`src/rtl/univ_shift_reg_pkg.sv`:
```
// Mode encodings for the universal shift register and related lab blocks.
// Pure definitions: no latency, no flow control.
package usr_pkg;

  typedef logic [2:0] mode_t;

  localparam mode_t MODE_HOLD  = 3'b000;
  localparam mode_t MODE_LOAD  = 3'b001;
  localparam mode_t MODE_SHL   = 3'b010;
  localparam mode_t MODE_SHR   = 3'b011;
  localparam mode_t MODE_ROL   = 3'b100;
  localparam mode_t MODE_ROR   = 3'b101;
  localparam mode_t MODE_ASR   = 3'b110;
  localparam mode_t MODE_CLEAR = 3'b111;

endpackage

```
`src/rtl/univ_shift_reg_counter.sv`:
```
// Saturating serial-shift counter: Full at MAX, one-cycle Done pulse on reaching it.
// Latency 1 cycle from Inc/Clr to Full/Done; no backpressure, every edge is accepted.
module shift_counter #(
  parameter int MAX = 8
) (
  input  logic Clk,
  input  logic Resetn,
  input  logic Inc,
  input  logic Clr,
  output logic Full,
  output logic Done
);

  localparam int CW = $clog2(MAX + 1);
  localparam logic [CW-1:0] CNT_MAX  = CW'(MAX);
  localparam logic [CW-1:0] CNT_LAST = CW'(MAX - 1);

  logic [CW-1:0] cnt;

  // Done only fires on the MAX-1 -> MAX transition, never while already saturated.
  always_ff @(posedge Clk or negedge Resetn) begin
    if (!Resetn) begin
      cnt  <= '0;
      Done <= 1'b0;
    end else begin
      Done <= 1'b0;
      if (Clr) begin
        cnt <= '0;
      end else if (Inc && (cnt != CNT_MAX)) begin
        cnt <= cnt + 1'b1;
        if (cnt == CNT_LAST) Done <= 1'b1;
      end
    end
  end

  assign Full = (cnt == CNT_MAX);

endmodule

```
`src/rtl/univ_shift_reg.sv`:
```
// N-bit universal register: load, shifts, rotates, arithmetic shift, clear.
// Latency 1 cycle from Mode/En to Q; no backpressure, En=0 simply holds.
module univ_shift_reg
  import usr_pkg::*;
#(
  parameter int                WIDTH     = 8,
  parameter logic [WIDTH-1:0]  RESET_VAL = '0
) (
  input  logic             Clk,
  input  logic             Resetn,
  input  logic             En,
  input  logic [2:0]       Mode,
  input  logic             SerInL,
  input  logic             SerInR,
  input  logic [WIDTH-1:0] D,
  output logic [WIDTH-1:0] Q,
  output logic             SerOutL,
  output logic             SerOutR,
  output logic             Full,
  output logic             Done
);

  logic [WIDTH-1:0] q_nxt;
  logic             cnt_inc;
  logic             cnt_clr;

  always_comb begin
    q_nxt = Q;
    if (En) begin
      case (Mode)
        MODE_LOAD:  q_nxt = D;
        MODE_SHL:   q_nxt = {Q[WIDTH-2:0], SerInR};
        MODE_SHR:   q_nxt = {SerInL, Q[WIDTH-1:1]};
        MODE_ROL:   q_nxt = {Q[WIDTH-2:0], Q[WIDTH-1]};
        MODE_ROR:   q_nxt = {Q[0], Q[WIDTH-1:1]};
        MODE_ASR:   q_nxt = {Q[WIDTH-1], Q[WIDTH-1:1]};
        MODE_CLEAR: q_nxt = RESET_VAL;
        default:    q_nxt = Q;
      endcase
    end
  end

  always_ff @(posedge Clk or negedge Resetn) begin
    if (!Resetn) Q <= RESET_VAL;
    else         Q <= q_nxt;
  end

  // Only shifts that bring in new serial data advance the count.
  assign cnt_inc = En && ((Mode == MODE_SHL) || (Mode == MODE_SHR));
  assign cnt_clr = En && ((Mode == MODE_LOAD) || (Mode == MODE_CLEAR));

  shift_counter #(.MAX(WIDTH)) u_cnt (
    .Clk    (Clk),
    .Resetn (Resetn),
    .Inc    (cnt_inc),
    .Clr    (cnt_clr),
    .Full   (Full),
    .Done   (Done)
  );

  assign SerOutL = Q[WIDTH-1];
  assign SerOutR = Q[0];

endmodule

```
`config.mk`:
```
export PLATFORM = ihp-sg13g2
export DESIGN_NAME = univ_shift_reg
export DESIGN_NICKNAME = d
export VERILOG_FILES = /design/src/rtl/univ_shift_reg_pkg.sv /design/src/rtl/univ_shift_reg_counter.sv /design/src/rtl/univ_shift_reg.sv
export SDC_FILE = /design/constraint.sdc
export NUM_CORES = 1
export LEC_CHECK = 0
export BUFFER_PORTS_ARGS = -buffer_cell sg13g2_buf_2
export CAP_MARGIN = 10
export CELL_PAD_IN_SITES_DETAIL_PLACEMENT = 1
export CELL_PAD_IN_SITES_GLOBAL_PLACEMENT = 2
export CORE_MARGIN = 25
export CORE_UTILIZATION = 29
export CTS_CLUSTER_SIZE = 5
export DETAILED_ROUTE_END_ITERATION = 8
export GPL_TIMING_DRIVEN = 1
export PLACE_DENSITY_LB_ADDON = 0.2
export RECOVER_POWER = 25
export SLEW_MARGIN = 20
export SYNTH_ARGS = -nofsm -noshare
export SYNTH_HDL_FRONTEND = slang
export SYNTH_SLANG_ARGS = --single-unit
```
`constraint.sdc`:
```
create_clock -name Clk -period 0.8 [get_ports Clk]
set_clock_uncertainty 0.05 [all_clocks]
set_input_delay 0.12 -clock Clk [delete_from_list [all_inputs] [get_ports Clk]]
set_output_delay 0.12 -clock Clk [all_outputs]
set_load 0.02 [all_outputs]
```
==> results of run 1 <==
-- power by group through the flow --
stage | Combinational [mW] | Clock [mW] | Sequential (mW)
3_3_place_gp | 0.412 | 0 | 1.06
6_report | 0.472 | 0.292 | 1.06
4_1_cts | 0.456 | 0.306 | 1.05
3_5_place_dp | 0.422 | 0 | 1.06
2_1_floorplan | 0.194 | 0 | 1.09
5_1_grt | 0.524 | 0.343 | 1.07
-- cell families after synthesis --
| kind of cell | count (synthesis) |
|---|---|
| XOR/XNOR | 4 |
| flip-flops | 13 |
| multiplexers | 1 |
| AO/OA/AOI/OAI | 26 |
| AND/OR/NAND/NOR | 38 |
| buffers and inverters | 19 |
-- worst max-delay path: stages, from the launching register on --
cell      delay, ns
dfrbpq_2       0.20
nor4_2         0.16
buf_2          0.14
-- cells in the mapped netlist --
library cell  number  area (um^2)
inv_1             13         70.8
nand2b_1           2         18.1
nor4_1             3         32.7
nor2_1             4         29.0
nor3_2             1         16.3
xor2_1             2         29.0
mux2_2             1         20.0
nor3_1             8         72.6
buf_16             1         45.4
and2_1             2         18.1
o21ai_1            3         27.2
nor2_2             2         21.8
buf_8              1         23.6
nand3b_1           1         12.7
and4_1             1         14.5
buf_1              3         21.8
or3_1              1         12.7
xnor2_1            2         29.0
dfrbpq_1          13          637
buf_2              1         9.07
nand2_1           10         72.6
a221oi_1           6         87.1
nand3_1            1         9.07
nand4_1            2         21.8
a21oi_1           10         90.7
a22oi_1            7         75.9
-- metal layers --
metal	global-route usage	wire (um)	vias up
Metal2	0.112	2530	432
Metal3	0.0601	1810	18
Metal1	-	-	489
Metal5	0	0	-
Metal4	0	74	0
-- flip-flops by register name, indices dropped and copies added, names as in the netlist --
register    flops
u_cnt.cnt       4
Q               8
u_cnt.Done      1
-- what timing repair did --
item                       CTS  global route
pin swaps                    5            11
gates cloned                 0             0
hold buffers                 0             0
gates resized for setup      6            11
setup endpoints to repair    3            13
setup buffers                7             3
-- cell type report --
cell class	count	area, um^2
Inverter	13	79.8
Timing Repair Buffer	61	602
Multi-Input combinational cell	69	753
Clock buffer	3	43.5
Clock inverter	1	5.44
Fill cell	367	2730
Sequential cell	13	648
-- through the flow --
stage	worst slack, ns	std cells	setup TNS, ns	power [mW]	utilization
6_report	-0.0408	160	-0.0603	1.82	0.438
5_1_grt	-0.0961	160	-0.376	1.94	0.438
4_1_cts	-0.0414	158	-0.0540	1.81	0.423
3_5_place_dp	-0.209	147	-1.48	1.49	0.395
3_3_place_gp	-0.189	147	-1.22	1.47	0.395
2_1_floorplan	-0.0115	101	-0.0122	1.28	-
-- worst paths after layout --
path | end | cells after the start | from | slack [ns]
setup / recovery | Full | 2 | u_cnt.cnt[0]$_DFFE_PN0P_ | -0.04
min in group asynchronous | Q[6]$_DFFE_PN0P_ | 1 | Resetn | 0.30
max in group asynchronous | Q[0]$_DFFE_PN0P_ | 2 | Resetn | 0.28
setup reg to reg | u_cnt.cnt[3]$_DFFE_PN0P_ | 5 | u_cnt.cnt[0]$_DFFE_PN0P_ | -0.02
hold / removal | Q[3]$_DFFE_PN0P_ | 3 | D[3] | 0.1
hold reg to reg | Q[0]$_DFFE_PN0P_ | 2 | Q[1]$_DFFE_PN0P_ | 0.27
==> qor.txt, run 1 <==
Net Count, Synth - 117
DR vias/cell - 5.87
routed wire length - 4.42 mm
root buf cell - buf_4
placed inst area - 0.00192 mm^2
endpoints failing hold - 0
most common cell after layout, fill and taps aside - buf_2
status - finished with violations
share of cells above drive strength 1 - 0.363
gr usage total - 0.0414
Die W - 122 um
CP Capture Type - output port
register share of total power - 0.581
clk buf depth - 2
register area share after synthesis - 0.419
Compound-Gate Fraction of Synth Area - 0.185
CTS tree - done
combinational power share - 0.259
Die Y - 122 um
area grow syn2layout - 40.4%
most frequent cells in the layout - buf_2, buf_1, inv_1, a21oi_1, nand2_1
total gr overflow - 0
Remaining DRCs - 0
final worst-path setup slack - -0.0408 ns
Max-Slew Margin vs Limit - 0.886
design area - 0.00213 mm^2
failing checks - negative setup slack
total number of vias - 939
antenna fix cells - 0
worst min path class - input port to register
CTS Buf Count - 3
mux contribution to synthesized area - 0.0131
FMAX - 1190 MHz
die footprint - 0.0150 mm^2
nets - 177
CP Launch Type - register
Net Sw Frac - 0.257
Simple-Gate Fraction of Synth Area - 0.232
pwr/cell area - 856 mW/mm^2
gpl congestion - 0.472
Rows - 18
# setup viols final - 2
ANT nets after route - 0
DR iter-0 viols - 91
Syn Inst Count - 101
I/O pin cnt - 28
Seq cells post-synth - 13
Synth warnings - 1
Sw Pwr - 0.469 mW
fin crit period - 0.841 ns
global-route wire length before repair - 6.66 mm
hold slack - 0.0965 ns
average cell area after synthesis - 15.0 um^2
largest family of logic cells by synthesized area - simple AND/OR/NAND/NOR gates
vias in the first global route - 982
Mapped Area - 0.00152 mm^2
XOR/XNOR Fraction of Synth Area - 0.0382
H-tree levels - 1
WS Path Type - register to output port
static leakage - 165 nW
largest net degree at the start of global routing - 9
Initial DRT Pass Iterations - 4
max-fanout violation count - 0
crit share post-route - 1.05
max-slew violations - 0
number of clock sinks - 13
tap cells - 0
RSZ-0062 raised after global routing - true
Reg clk slew, reported paths - 0.05 ns
peak supply drop - 5.17 mV
CP Max Fanout - 2
slew at the pin closest to its max-slew limit - 0.285 ns
internal cell power - 1.35 mW
Port-buffer cells - 27
Post-DP HPWL - 3.37 mm
Clk Latency, worst-skew pair - 0.18 ns
Avg WL per Cell - 27.6 um
Distinct cells, synth - 26
WP data required - 0.63 ns
CP arrival - 0.67 ns
core area - 0.00487 mm^2
starting density of the core - 0.312
initial antenna violation count - 0
clock network power share - 0.160
total of max-cap violations - 0
Power figures use the tool's default switching activity.
==> inputs of run 2 (changes only) <==
- CORE_UTILIZATION: 29 -> 34
- clock period: 0.8 -> 1 ns (I/O delays scaled with it)
==> run 2 against run 1 <==
Against the previous run: the run now ends clean; worst hold slack better by 0.036 ns; first-iteration DRC count is 54% lower; non-clock buffer count is 13 lower; setup slack better by 0.12 ns; via count is 8.0% lower; sequential share of layout area is 3.7 points higher; wire length is 12% lower; clock power is 40% lower; sequential cell count stayed put; largest cell class unchanged; highest routed layer unchanged.
==> qor.txt, run 2 (synthesis results as in run 1) <==
gpl congestion - 0.501
share of cells above drive strength 1 - 0.279
fin crit period - 0.925 ns
Port-buffer cells - 27
Die W - 117 um
initial antenna violation count - 0
routed wire length - 3.88 mm
# setup viols final - 0
combinational power share - 0.235
FILL cells - 323
Remaining DRCs - 0
hold slack - 0.132 ns
Reg clk slew, reported paths - 0.08 ns
register share of total power - 0.633
Largest register FFs - 8
CP Max Fanout - 2
Metal3 Resource Use GR - 0.0645
starting density of the core - 0.357
gr usage total - 0.0385
routed wire length on Metal3 - 1.82 mm
pre-CTS WS - -0.00516 ns
flip-flop and latch area - 639 um^2
Sw Pwr - 0.338 mW
GR peak layer - Metal2
Die Y - 117 um
global-route wire length before repair - 5.90 mm
grt Metal2 use - 0.0924
antenna fix cells - 0
design area - 0.00188 mm^2
static leakage - 142 nW
placed inst area - 0.00182 mm^2
endpoints failing hold - 0
root buf cell - buf_2
total of max-cap violations - 0
routed wl Metal4 - 15 um
WS Path Type - register to output port
Rows - 17
biggest regs - Q: 8 flops, u_cnt.cnt: 4 flops, u_cnt.Done: 1 flops
Max-Slew Margin vs Limit - 0.920
CP Launch Type - register
CTS Buf Count - 3
I/O pin cnt - 28
max-slew violations - 0
pwr/cell area - 703 mW/mm^2
area grow syn2layout - 23.5%
vias in the first global route - 935
clk buf depth - 2
Largest Register - Q
largest net degree at the start of global routing - 9
CTS tree - done
status - finished, final reports clean
Avg WL per Cell - 26.4 um
Initial DRT Pass Iterations - 4
total gr overflow - 0
H-tree levels - 1
ANT nets after route - 0
crit share post-route - 0.925
FMAX - 1080 MHz
Clk Latency, worst-skew pair - 0.17 ns
WL Metal2 - 2.04 mm
die footprint - 0.0136 mm^2
worst min path class - input port to register
Net Sw Frac - 0.256
core area - 0.00426 mm^2
number of clock sinks - 13
Post-DP HPWL - 3.14 mm
peak supply drop - 4.28 mV
GR Util Metal4 - 0
most common cell after layout, fill and taps aside - buf_2
nets - 164
total number of vias - 864
internal cell power - 0.981 mW
DR vias/cell - 5.88
slew at the pin closest to its max-slew limit - 0.200 ns
DR iter-0 viols - 42
CP arrival - 0.73 ns
clock network power share - 0.132
WP data required - 0.80 ns
max-fanout violation count - 0
most frequent cells in the layout - buf_2, buf_1, inv_1
multi-input logic area - 722 um^2
final worst-path setup slack - 0.0750 ns
CP Capture Type - output port
tap cells - 0
[run 2: final timing paths]
kind	start	to	slack, ns	depth (start not counted)
min	D[2]	Q[2]$_DFFE_PN0P_	0.13	3
max in group asynchronous	Resetn	Q[6]$_DFFE_PN0P_	0.39	2
max	u_cnt.cnt[3]$_DFFE_PN0P_	Full	0.07	3
min reg2reg	Q[6]$_DFFE_PN0P_	Q[6]$_DFFE_PN0P_	0.27	2
max reg2reg	u_cnt.cnt[3]$_DFFE_PN0P_	u_cnt.cnt[0]$_DFFE_PN0P_	0.19	5
min in group asynchronous	Resetn	u_cnt.cnt[3]$_DFFE_PN0P_	0.24	1
[run 2: layout make-up]
| cell class | instances | area share |
|---|---|---|
| Clock inverter | 1 | 0.00290 |
| Sequential cell | 13 | 0.340 |
| Clock buffer | 3 | 0.0145 |
| Timing Repair Buffer | 48 | 0.220 |
| Multi-Input combinational cell | 69 | 0.385 |
| Inverter | 13 | 0.0377 |
[run 2: critical path, cell delays in order (launching register included)]
cell,delay (ns)
dfrbpq_2,0.21
inv_1,0.05
nor4_2,0.16
buf_2,0.14
[run 2: stage by stage]
stage,total power [mW],TNS (ns),util,cells
6_report,1.32,0,0.441,147
2_1_floorplan,1.03,0,-,101
3_5_place_dp,1.16,-0.00516,0.428,141
3_3_place_gp,1.15,0,0.428,141
5_1_grt,1.39,-0.00376,0.441,147
4_1_cts,1.33,0,0.438,145
[run 2: what timing repair did]
action | in CTS | in global routing
endpoints found under the setup margin | 1 | 1
setup buffers | 0 | 2
pin swaps | 0 | 1
hold buffers | 0 | 0
hold endpoints to repair | 0 | 0
resized for setup | 1 | 1
[run 2: power by group through the flow]
stage | Sequential (mW) | Clock, mW | Combinational (mW)
CTS | 0.835 | 0.178 | 0.316
detailed placement | 0.848 | 0 | 0.314
finish | 0.835 | 0.174 | 0.310
floorplan | 0.870 | 0 | 0.155
global placement | 0.847 | 0 | 0.307
global route | 0.843 | 0.199 | 0.344
[run 2: per-layer routing]
| layer | share of wire | up-vias |
|---|---|---|
| Metal3 | 0.47 | 8 |
| Metal5 | 0 | - |
| Metal1 | - | 463 |
| Metal4 | 0.0039 | 0 |
| Metal2 | 0.53 | 393 |
==> inputs of run 3 (changes only) <==
- CORE_UTILIZATION: 34 -> 35
- SYNTH_HIERARCHICAL: unset -> 1
==> run 3 against run 2 <==
Against the previous run: die area about the same; power grew 3.7%; combinational power increased by 12%; register-to-register slack worse by 0.05 ns; critical path depth unchanged; count of clock-buffer cells in the layout unchanged; maximum frequency up 2.4%; synthesized cell count is 4.0% higher; clock power is 5% higher; largest cell class unchanged.
==> qor.txt, run 3 <==
status - finished, final reports clean
Synth top cells by count - dfrbpq_1, inv_1, a22oi_1, nand2_1
WHS Endpoint - Q[6]$_DFFE_PN0P_
top cells by area, synth - dfrbpq_1, a221oi_1, a22oi_1, buf_8, inv_1
dpl cells - 143
RR Endpoint - u_cnt/cnt[3]$_DFFE_PN0P_
most frequent cells in the layout - buf_2, buf_1, inv_1
Hold Path Cell Cnt - 3
WL Metal2 - 2.36 mm
nets - 167
worst r2r src - u_cnt/cnt[1]$_DFFE_PN0P_
max-fanout violation count - 0
Reg clk slew, reported paths - 0.08 ns
largest net degree at the start of global routing - 9
CP arrival - 0.70 ns
routed wire length - 4.02 mm
Die W - 117 um
CTS Buf Count - 3
Net Count, Synth - 121
most common cell after layout, fill and taps aside - buf_2
worst min path class - input port to register
Synth warnings - 4
CP Max Fanout - 4
routed wire length on Metal3 - 1.59 mm
Remaining DRCs - 0
RSZ-0062 raised after global routing - false
CTS tree - done
# setup viols final - 0
final worst-path setup slack - 0.0965 ns
Distinct cells, synth - 27
Post-DP HPWL - 3.22 mm
I/O pin cnt - 28
fin crit period - 0.903 ns
slew at the pin closest to its max-slew limit - 0.226 ns
placed inst area - 0.00187 mm^2
CP Launch Type - register
flip-flop and latch area - 640 um^2
global-route wire length before repair - 6.36 mm
die footprint - 0.0137 mm^2
Rows - 17
total number of vias - 905
Largest register FFs - 8
CP Capture Type - output port
WP data required - 0.80 ns
number of clock sinks - 13
gr usage total - 0.0413
vias in the first global route - 933
area leader, netlist - dfrbpq_1
fin cells - 150
top cell type's share of synthesized area - 0.407
Port-buffer cells - 27
initial antenna violation count - 0
Initial DRT Pass Iterations - 4
ANT nets after route - 0
cell count of the worst reg-to-reg path - 4
pre-CTS WS - -0.0425 ns
gpl congestion - 0.485
starting density of the core - 0.368
antenna fix cells - 0
biggest regs - Q: 8 flops, u_cnt/cnt: 4 flops, u_cnt/Done: 1 flops
register area share after synthesis - 0.407
pwr/cell area - 707 mW/mm^2
root buf cell - buf_2
area grow syn2layout - 23.4%
Top FF cell, synth - dfrbpq_1
crit share post-route - 0.903
FILL cells - 321
static leakage - 140 nW
total of max-cap violations - 0
R2R Setup Slk - 0.14 ns
Hold-fix buffers, CTS - 0
Avg WL per Cell - 26.8 um
Overall Power - 1.37 mW
core area - 0.00426 mm^2
Syn Inst Count - 105
endpoints failing hold - 0
FMAX - 1110 MHz
max-slew violations - 0
Largest Register - Q
Die Y - 117 um
average cell area after synthesis - 14.9 um^2
DR iter-0 viols - 42
WS Path Type - register to output port
Seq cells post-synth - 13
hold path startpoint - D[6]
tap cells - 0
Layout Utilization - 0.454
routed wl Metal4 - 76 um
clk buf depth - 2
total gr overflow - 0
multi-input logic area - 762 um^2
hold slack - 0.123 ns
design area - 0.00193 mm^2
share of cells above drive strength 1 - 0.293
peak supply drop - 9.22 mV
Mapped Area - 0.00157 mm^2
Final TNS setup - 0 ns
Max-Slew Margin vs Limit - 0.910
DR vias/cell - 6.03
Clk Latency, worst-skew pair - 0.18 ns
H-tree levels - 1
-- run 3: repair_timing --
action | in CTS | in global routing
resized for setup | 0 | 3
endpoints found under the setup margin | 0 | 1
setup buffers | 0 | 3
-- run 3: how the worst max path moves through the flow --
| stage | startpoint | slack, ns | cells past startpoint | endpoint |
|---|---|---|---|---|
| after global placement | Mode[1] | -0.02 | 6 | Q[3]$_DFFE_PN0P_ |
| after CTS | u_cnt/cnt[1]$_DFFE_PN0P_ | 0.03 | 3 | Full |
| after detailed placement | Mode[1] | -0.04 | 6 | u_cnt/cnt[3]$_DFFE_PN0P_ |
| final | u_cnt/cnt[1]$_DFFE_PN0P_ | 0.1 | 3 | Full |
| after global routing | u_cnt/cnt[1]$_DFFE_PN0P_ | 0.03 | 3 | Full |
| after floorplan | Mode[1] | 0.03 | 6 | u_cnt/cnt[3]$_DFFE_PN0P_ |
-- run 3: kinds of logic after synthesis --
kind of cell / count (synthesis) / synth area share
xor gates and xnor gates: 4 / 0.0371
DFF: 13 / 0.407
and+or+nand+nor: 36 / 0.205
muxes: 1 / 0.0116
AOI/OAI and AO/OA: 31 / 0.228
buffers and inverters: 20 / 0.111
-- run 3: cell type report --
cell class              instances  share of cell area
multi-input cells              72               0.394
clock inverters                 1             0.00282
clock buffers                   3              0.0141
repair buffers                 48               0.221
inverters                      13              0.0366
flip-flops and latches         13               0.331
-- run 3: critical path: stages, from the launching register on --
cell	delay, ns
dfrbpq_2	0.21
or2_1	0.13
nor3_2	0.07
buf_2	0.11
-- run 3: power breakdown --
part | internal [mW] | switching, mW
sequential | 0.790 | 0.0480
combinational | 0.151 | 0.195
clock | 0.0637 | 0.119
-- run 3: metal layers --
| metal | part of all wire | vias up | track usage |
|---|---|---|---|
| Metal2 | 0.59 | 422 | 0.115 |
| Metal1 | - | 471 | - |
| Metal4 | 0.019 | 0 | 0 |
| Metal3 | 0.39 | 12 | 0.0572 |
| Metal5 | 0 | - | 0 |
